`config.mk`:
```
export PLATFORM = ihp-sg13g2
export DESIGN_NAME = sipo_frame_ctrl_flat
export DESIGN_NICKNAME = d
export VERILOG_FILES = /design/src/rtl/sipo_frame_ctrl_if.sv /design/src/rtl/sipo_frame_ctrl.sv /design/src/flat_wrapper.sv
export SDC_FILE = /design/constraint.sdc
export NUM_CORES = 1
export LEC_CHECK = 0
export BUFFER_PORTS_ARGS = -buffer_cell sg13g2_buf_2
export CAP_MARGIN = 30
export CORE_MARGIN = 25
export CORE_UTILIZATION = 25
export DETAILED_ROUTE_END_ITERATION = 12
export PLACE_DENSITY = 0.5
export SYNTH_ARGS = -nofsm -noshare
export SYNTH_HDL_FRONTEND = slang
export SYNTH_SLANG_ARGS = --single-unit
```
`constraint.sdc`:
```
create_clock -name clk -period 2.25 [get_ports clk]
set_clock_uncertainty 0.15 [all_clocks]
set_input_delay 0 -clock clk [delete_from_list [all_inputs] [get_ports clk]]
set_output_delay 0 -clock clk [all_outputs]
set_load 0.005 [all_outputs]
```
`src/rtl/sipo_frame_ctrl_if.sv`:
```
// sipo_frame_ctrl_if: serial capture inputs and parallel valid/ready output of the framing controller.
interface sipo_frame_ctrl_if #(parameter int WIDTH = 4);
    logic                         start, shift_in, shift_en, frame_abort, out_ready, clear_ovr;
    logic [WIDTH-1:0]             parallel_out;
    logic                         out_valid, busy, overrun;
    logic [$clog2(WIDTH+1)-1:0]   bit_cnt;
    modport master (
        output start, shift_in, shift_en, frame_abort, out_ready, clear_ovr,
        input  parallel_out, out_valid, busy, overrun, bit_cnt
    );
    modport slave (
        input  start, shift_in, shift_en, frame_abort, out_ready, clear_ovr,
        output parallel_out, out_valid, busy, overrun, bit_cnt
    );
endinterface

```
`src/rtl/sipo_frame_ctrl.sv`:
```
// sipo_frame_ctrl: frames WIDTH serial bits into a word and offers it on a valid/ready port,
// flagging a sticky overrun when a finished word finds the output still occupied.
module sipo_frame_ctrl #(
    parameter int WIDTH     = 4,
    parameter bit MSB_FIRST = 1'b1
) (
    input  logic              clk,
    input  logic              rst_n,
    sipo_frame_ctrl_if.slave  bus
);
    localparam int CW = $clog2(WIDTH+1);
    typedef enum logic {IDLE, SHIFT} state_e;
    state_e           state_q, state_d;
    logic [WIDTH-1:0] sreg_q, sreg_d, pout_q, pout_d, word;
    logic [CW-1:0]    cnt_q, cnt_d;
    logic             valid_q, valid_d, ovr_q, ovr_d;
    // Shift register contents including the bit arriving this cycle
    assign word = MSB_FIRST ? {sreg_q[WIDTH-2:0], bus.shift_in} : {bus.shift_in, sreg_q[WIDTH-1:1]};
    always_ff @(posedge clk or negedge rst_n) begin
        if (!rst_n) begin
            state_q <= IDLE;
            sreg_q  <= '0;
            pout_q  <= '0;
            cnt_q   <= '0;
            valid_q <= 1'b0;
            ovr_q   <= 1'b0;
        end else begin
            state_q <= state_d;
            sreg_q  <= sreg_d;
            pout_q  <= pout_d;
            cnt_q   <= cnt_d;
            valid_q <= valid_d;
            ovr_q   <= ovr_d;
        end
    end
    always_comb begin
        state_d = state_q;
        sreg_d  = sreg_q;
        pout_d  = pout_q;
        cnt_d   = cnt_q;
        valid_d = valid_q & ~bus.out_ready;
        ovr_d   = ovr_q & ~bus.clear_ovr;
        if (state_q == IDLE) begin
            if (bus.start) begin
                state_d = SHIFT;
                cnt_d   = '0;
            end
        end else if (bus.frame_abort) begin
            state_d = IDLE;
            cnt_d   = '0;
        end else if (bus.shift_en) begin
            sreg_d = word;
            if (cnt_q == CW'(WIDTH-1)) begin
                state_d = IDLE;
                cnt_d   = '0;
                // A word still waiting to be taken keeps the port; the new one is lost
                if (!valid_q || bus.out_ready) begin
                    pout_d  = word;
                    valid_d = 1'b1;
                end else begin
                    ovr_d = 1'b1;
                end
            end else begin
                cnt_d = cnt_q + CW'(1);
            end
        end
    end
    assign bus.parallel_out = pout_q;
    assign bus.out_valid    = valid_q;
    assign bus.busy         = (state_q == SHIFT);
    assign bus.bit_cnt      = cnt_q;
    assign bus.overrun      = ovr_q;
endmodule

```
`src/flat_wrapper.sv`:
```
// flat-port wrapper written by rule: the top's interface ports become plain ports
module sipo_frame_ctrl_flat 
#(
    parameter int WIDTH     = 4,
    parameter bit MSB_FIRST = 1'b1
)
  (clk, rst_n, bus_start, bus_shift_in, bus_shift_en, bus_frame_abort, bus_out_ready, bus_clear_ovr, bus_parallel_out, bus_out_valid, bus_busy, bus_overrun, bus_bit_cnt);
  sipo_frame_ctrl_if #(.WIDTH(WIDTH)) bus_i ();
  input  logic clk;
  input  logic rst_n;
  input wire logic [$bits(bus_i.start)-1:0] bus_start;
  input wire logic [$bits(bus_i.shift_in)-1:0] bus_shift_in;
  input wire logic [$bits(bus_i.shift_en)-1:0] bus_shift_en;
  input wire logic [$bits(bus_i.frame_abort)-1:0] bus_frame_abort;
  input wire logic [$bits(bus_i.out_ready)-1:0] bus_out_ready;
  input wire logic [$bits(bus_i.clear_ovr)-1:0] bus_clear_ovr;
  output wire logic [$bits(bus_i.parallel_out)-1:0] bus_parallel_out;
  output wire logic [$bits(bus_i.out_valid)-1:0] bus_out_valid;
  output wire logic [$bits(bus_i.busy)-1:0] bus_busy;
  output wire logic [$bits(bus_i.overrun)-1:0] bus_overrun;
  output wire logic [$bits(bus_i.bit_cnt)-1:0] bus_bit_cnt;
  assign bus_i.start = bus_start;
  assign bus_i.shift_in = bus_shift_in;
  assign bus_i.shift_en = bus_shift_en;
  assign bus_i.frame_abort = bus_frame_abort;
  assign bus_i.out_ready = bus_out_ready;
  assign bus_i.clear_ovr = bus_clear_ovr;
  assign bus_parallel_out = bus_i.parallel_out;
  assign bus_out_valid = bus_i.out_valid;
  assign bus_busy = bus_i.busy;
  assign bus_overrun = bus_i.overrun;
  assign bus_bit_cnt = bus_i.bit_cnt;
  sipo_frame_ctrl #(.WIDTH(WIDTH), .MSB_FIRST(MSB_FIRST)) u_core (.clk(clk), .rst_n(rst_n), .bus(bus_i));
endmodule
```
==> results of run 1 <==
[through the flow]
step                hold slack (ps)  util (%)  cell area, µm²
floorplan                    -52.99         -           992.5
finish                        174.8     35.34            1334
global placement              38.27     30.58            1154
CTS                           180.1     35.34            1334
detailed placement            43.37     30.58            1154
global route                  195.9     35.34            1334
[flip-flops by register name, indices dropped and copies added, names as in the netlist]
register	cells
u_core.bus.overrun	1
u_core.bus.bit_cnt	3
u_core.sreg_q	3
u_core.bus.out_valid	1
u_core.bus.parallel_out	4
u_core.bus.busy	1
[layout make-up]
type,count,share of cell area (%)
sequential,13,47.76
multi-input combinational,29,26.26
timing repair buffer,27,23.13
clock buffer,3,2.041
clock inverter,1,0.4082
inverter,1,0.4082
[layout by cell type, fill, tap and decap left out, types with 2 or more instances in the layout]
cell type,instances
buf_2,20
dfrbpq_1,13
dlygate4sd3_1,9
inv_1,2
mux2_1,7
nand2_1,3
nor2b_1,4
o21ai_1,4
[cell families after synthesis]
group	count (synthesis)
buffers and inverters	1
AND/OR/NAND/NOR	14
XOR/XNOR	2
flip-flops	13
multiplexers	7
AO/OA/AOI/OAI	6
[layer usage]
metal / track usage [%] / share of wire, % / vias up / routed length [µm]
Metal1: - / - / 223 / -
Metal2: 5.210 / 54 / 165 / 971
Metal3: 3.422 / 46 / 0 / 825
Metal4: 0 / 0 / 0 / 0
Metal5: 0 / 0 / - / 0
[power breakdown]
group / internal, mW / switching [mW]
combinational: 0.0347 / 0.0166
clock: 0.0282 / 0.0460
sequential: 0.350 / 0.0143
[timing repair]
item	4_1_cts	5_1_grt
endpoints found under the hold margin	14	0
gates resized for setup	0	0
hold buffers	9	0
[worst min-delay path by stage]
stage | slack, ps | endpoint | cells past startpoint | start
3_3_place_gp | 40 | u_core.bus.overrun$_DFF_PN0_ | 3 | bus_clear_ovr
5_1_grt | 200 | u_core.bus.parallel_out[3]$_DFFE_PN0P_ | 1 | u_core.bus.parallel_out[3]$_DFFE_PN0P_
4_1_cts | 180 | u_core.bus.parallel_out[2]$_DFFE_PN0P_ | 1 | u_core.bus.parallel_out[2]$_DFFE_PN0P_
3_5_place_dp | 40 | u_core.bus.overrun$_DFF_PN0_ | 3 | bus_clear_ovr
2_1_floorplan | -50 | u_core.bus.bit_cnt[0]$_DFFE_PN0P_ | 0 | rst_n
6_report | 170 | u_core.bus.parallel_out[3]$_DFFE_PN0P_ | 1 | u_core.bus.parallel_out[3]$_DFFE_PN0P_
==> metrics, run 1 <==
largest net degree at the start of global routing=8; most frequent cell after synthesis=dfrbpq_1; post-synthesis simple-gate area fraction=13.71%; placed cell count=61; Worst R2R Start=u_core.bus.bit_cnt[0]$_DFFE_PN0P_; share of cells above drive strength 1=28.38%; RePlAce Congestion=0.4890; # IOs=18; ranking of synthesized cells by area=dfrbpq_1, mux2_1, nor2b_1; Residual DRC=0; Final ANT Viol Nets=0; crit share post-route=61.35%; Sink Count=13; final setup violation count=0; WL/cell=24.28 µm; FF+latch area=636.9 µm²; multi-input logic area=350.2 µm²; Synth Register Bits=13; Critical Path Stages=4; clk buf depth=2; pre-CTS WS=1038 ps; hpwl dp=1.466 mm; Slew @ Worst Pin=281.6 ps; global route overflow=0; FF-to-FF path depth=4; Max-Cap Viols=0; post-CTS setup buffers=0; unrepaired setup endpoints after global routing=false; cells along the critical path=nand3_1, nor3_1, a21o_1, dlygate4sd3_1; slowest CP cell=dlygate4sd3_1; Port Buf Inserts=17; Netlist cell types=17; Arrival @ worst endpoint=1290 ps; CP Launch Point=u_core.bus.bit_cnt[0]$_DFFE_PN0P_; tap cells=0; Reg clk slew, reported paths=80 ps; net count of the mapped netlist=51; Area Growth Syn to Fin=34.37%; GRT Total Usage=2.107%; mux cell area share after synthesis=12.80%; Antenna Cells=0; vias in the first global route=435; Synth area leader=dfrbpq_1; first-pass GRT wire length=2.815 mm; crit path to=u_core.bus.overrun$_DFF_PN0_; XOR/XNOR share of the synthesized area=2.925%; crit-path max cell delay=360 ps; mean post-synth cell area=23.08 µm²; Core Rows=16; Top delay family on crit path=simple AND/OR/NAND/NOR gates; Hold Vio Cnt, Final=0; Top FF cell, synth=dfrbpq_1; number of DRC markers in iteration 0=27; Critical Path Source Type=flop; CP Capture Type=flop; CTS tree=done; Chip Width=113.0 µm; compound-cell area share of the yosys netlist=5.850%; Pleak=159.0 nW; Clock Latency Late Sink=170 ps; top cell type's share of synthesized area=64.17%; outcome=finished clean; sum of negative setup slack=0 ps; H-Tree Depth=1; Worst slew margin=88.77%; Post-Syn Area=992.5 µm²; initial antenna violation count=0; Via density=5.243; Worst Setup Path Type=flop to flop; final setup margin=869.7 ps; IR drop worst, VDD=1.933 mV; final cell count without fillers=74; nets@finish=83; CP required=2160 ps; die footprint=12,770 µm²; Mapped Cells=43; TritonCTS Buffers=3; post-layout power=0.4897 mW; R2R setup slack=870 ps; sequential fraction of the synthesis area=64.17%; Min-Delay Path Class=flop to flop; FMAX=0.7245 GHz; combinational family with the most area after synthesis=simple AND/OR/NAND/NOR gates; Root Buffer=buf_2; overall routed net length=1.797 mm; core region area=3774 µm²; max-fanout violation count=0; Die Y=113.0 µm; Initial Util=26.30%; commonest cells in the netlist=dfrbpq_1, mux2_1, nor2b_1, o21ai_1, nand2_1; CP Buf/Inv Count=1; Worst R2R End=u_core.bus.overrun$_DFF_PN0_; Critical Path Fanout Max=5; vias=388; PD cells=367.2 nW/µm²; drt first pass iters=2; time the worst path needs with I/O delays and setup=1380 ps; Syn. warnings=1; Max Slew Vio Count=0; fillers=246
Power figures use the tool's default switching activity.
==> run 2: changes to the inputs <==
--- a/config.mk
+++ b/config.mk
@@ -5,12 +5,13 @@
 export SDC_FILE = /design/constraint.sdc
 export NUM_CORES = 1
 export LEC_CHECK = 0
+export ABC_AREA = 1
 export BUFFER_PORTS_ARGS = -buffer_cell sg13g2_buf_2
 export CAP_MARGIN = 30
 export CORE_MARGIN = 25
 export CORE_UTILIZATION = 25
 export DETAILED_ROUTE_END_ITERATION = 12
-export PLACE_DENSITY = 0.5
+export PLACE_DENSITY = 0.49
 export SYNTH_ARGS = -nofsm -noshare
 export SYNTH_HDL_FRONTEND = slang
 export SYNTH_SLANG_ARGS = --single-unit
==> constraint.sdc (replaced) <==
create_clock -name clk -period 1.37 [get_ports clk]
set_clock_uncertainty 0.15 [all_clocks]
set_input_delay 0 -clock clk [delete_from_list [all_inputs] [get_ports clk]]
set_output_delay 0 -clock clk [all_outputs]
set_load 0.005 [all_outputs]
==> metrics, run 2 <==
crit share post-route=76.98%; IR drop worst, VDD=2.480 mV (was 1.933 mV); initial antenna violation count=0 (unchanged); Slew @ Worst Pin=193.7 ps (was 281.6 ps); max reg flops=4 (unchanged); Mapped Cells=58 (was 43); mean post-synth cell area=17.64 µm² (was 23.08 µm²); RePlAce Congestion=0.5098 (was 0.4890); vias=460 (was 388); Post-Syn Area=1023 µm² (was 992.5 µm²); drt first pass iters=2 (unchanged); nets@finish=97 (was 83); overall routed net length=1.962 mm (was 1.797 mm); TritonCTS Buffers=3 (unchanged); number of DRC markers in iteration 0=51 (was 27); Final ANT Viol Nets=0 (unchanged); largest net degree at the start of global routing=9 (was 8); Worst Setup Path Type=input port to flop (was flop to flop); Syn. warnings=1 (unchanged); FF+latch area=636.9 µm² (unchanged); Core Rows=16 (unchanged); # resized after CTS=0 (unchanged); time the worst path needs with I/O delays and setup=1055 ps; first-pass GRT wire length=3.204 mm (was 2.815 mm); Worst slew margin=92.27% (was 88.77%); fillers=264 (was 246); combinational share of power=16.4% (was 10.5%); FMAX=0.9481 GHz; WL/cell=22.30 µm (was 24.28 µm); unrepaired setup endpoints after global routing=false (unchanged); sum of negative setup slack=0 ps (unchanged); Initial Util=26.70% (was 26.30%); H-Tree Depth=1 (unchanged); final setup violation count=0 (unchanged); Critical Path Fanout Max=8 (was 5); CP required=1290 ps (was 2160 ps); Reg clk slew, reported paths=70 ps (was 80 ps); most frequent cells in the layout=buf_2, nand2_1, dfrbpq_1 (was buf_2, dfrbpq_1, dlygate4sd3_1); Pleak=159.7 nW (was 159.0 nW); share of cells above drive strength 1=29.55% (was 28.38%); GRT Total Usage=2.345% (was 2.107%); Root Buffer=buf_2 (unchanged); commonest cells in the netlist=nand2_1, dfrbpq_1, o21ai_1 (was dfrbpq_1, mux2_1, nor2b_1, o21ai_1, nand2_1); global route overflow=0 (unchanged); PD cells=718.5 nW/µm² (was 367.2 nW/µm²); Arrival @ worst endpoint=970 ps (was 1290 ps); Residual DRC=0 (unchanged); post-layout power=0.9621 mW (was 0.4897 mW); final setup margin=315.3 ps (was 869.7 ps); clk buf depth=2 (unchanged); switching share of power=19.99% (was 15.70%); Die Y=114.0 µm (was 113.0 µm); max-fanout violation count=0 (unchanged); pre-CTS WS=320.6 ps (was 1038 ps); Max-Cap Viols=0 (unchanged); Port Buf Inserts=17 (unchanged); WL Metal3=764 µm (was 825 µm); top cell type's share of synthesized area=62.23% (was 64.17%); # IOs=18 (unchanged); Antenna Cells=0 (unchanged); Min-Delay Path Class=flop to flop (unchanged); Clock power frac=12.9% (was 15.2%); core region area=3832 µm² (was 3774 µm²); Area Growth Syn to Fin=30.85% (was 34.37%); Sequential Power Share=70.7% (was 74.3%); Metal4 WL=0 µm (unchanged); Max Slew Vio Count=0 (unchanged); sequential fraction of the synthesis area=62.23% (was 64.17%); vias in the first global route=519 (was 435); net count of the mapped netlist=66 (was 51); Sink Count=13 (unchanged); Synth area leader=dfrbpq_1 (unchanged); most frequent cell after synthesis=nand2_1 (was dfrbpq_1); sw power=0.1923 mW (was 0.07687 mW); Hold Vio Cnt, Final=0 (unchanged); CP Capture Type=flop (unchanged); die footprint=12,990 µm² (was 12,770 µm²); Netlist cell types=14 (was 17); Metal2 wire length=1.198 mm (was 971 µm); outcome=finished clean (unchanged); Clock Latency Late Sink=170 ps (about the same); commonest non-fill, non-tap cell in the layout=buf_2 (unchanged); Top FF cell, synth=dfrbpq_1 (unchanged); top sig layer=Metal3 (unchanged); Critical Path Source Type=input port (was flop); CTS tree=done (unchanged); ranking of synthesized cells by area=dfrbpq_1, nand2_1, o21ai_1 (was dfrbpq_1, mux2_1, nor2b_1); multi-input logic area=352.0 µm² (was 350.2 µm²); Synth Register Bits=13 (unchanged); hpwl dp=1.614 mm (was 1.466 mm); Chip Width=114.0 µm (was 113.0 µm); Via density=5.227 (was 5.243); Int Pwr=0.7697 mW (was 0.4127 mW); tap cells=0 (unchanged)
==> run 2: layout make-up <==
class                      instances  share of cell area [%]
inverter                           5                   2.575
clock inverter                     1                  0.4065
multi-input combinational         40                   26.29
clock buffer                       3                   2.033
timing repair buffer              26                   21.14
sequential                        13                   47.56
==> run 2: logic make-up (layout without fill, tap and decap cells) <==
group,after synthesis,after routing,share of synthesized area (%)
buffers and inverters,5,35,3.369
multiplexers,1,1,1.773
flip-flops,13,13,62.23
AND/OR/NAND/NOR,30,30,24.65
AO/OA/AOI/OAI,9,9,7.979
==> run 2: path summary, 6_finish.rpt <==
check / start / slack [ps] / end / cells past startpoint
setup reg to reg: u_core.bus.busy$_DFF_PN0_ / 320 / u_core.bus.parallel_out[0]$_DFFE_PN0P_ / 6
hold reg to reg: u_core.bus.bit_cnt[2]$_DFFE_PN0P_ / 140 / u_core.bus.bit_cnt[2]$_DFFE_PN0P_ / 2
setup / recovery: bus_frame_abort / 320 / u_core.bus.parallel_out[0]$_DFFE_PN0P_ / 7
max in group asynchronous: rst_n / 540 / u_core.bus.bit_cnt[1]$_DFFE_PN0P_ / 3
min in group asynchronous: rst_n / 270 / u_core.bus.parallel_out[2]$_DFFE_PN0P_ / 2
hold / removal: u_core.bus.bit_cnt[2]$_DFFE_PN0P_ / 140 / u_core.bus.bit_cnt[2]$_DFFE_PN0P_ / 2
==> run 2: stage by stage <==
stage | cell area [µm²] | utilization [%] | hold slack (ps) | instances
final | 1339 | 34.94 | 142.3 | 88
after global routing | 1339 | 34.94 | 160.6 | 88
after CTS | 1339 | 34.94 | 144.6 | 88
after detailed placement | 1192 | 31.11 | 41.99 | 77
after global placement | 1192 | 31.11 | 39.32 | 77
after floorplan | 1023 | - | -52.99 | 58
==> run 2: what timing repair did <==
action	in CTS	in global routing
hold buffers	7	0
setup buffers	0	0
endpoints found under the setup margin	0	0
hold endpoints to repair	17	0
==> run 2: metal layers <==
layer	GRT usage (%)	up-vias
Metal3	3.240	0
Metal1	-	265
Metal2	6.537	195
Metal4	0	0
Metal5	0	-
==> run 2: critical path, stage by stage <==
cell and delay [ps]:
dlygate4sd3_1 360, buf_2 90, nor2_2 70, buf_1 170, nand3_1 170, nand2_1 70
nand2_1 50
==> run 2: power by group through the flow <==
stage               clock network (mW)  registers (mW)  logic [mW]
floorplan                            0           0.688      0.0695
global placement                     0           0.696       0.152
detailed placement                   0           0.696       0.151
CTS                              0.129           0.683       0.165
global route                     0.144           0.691       0.185
finish                           0.124           0.681       0.158
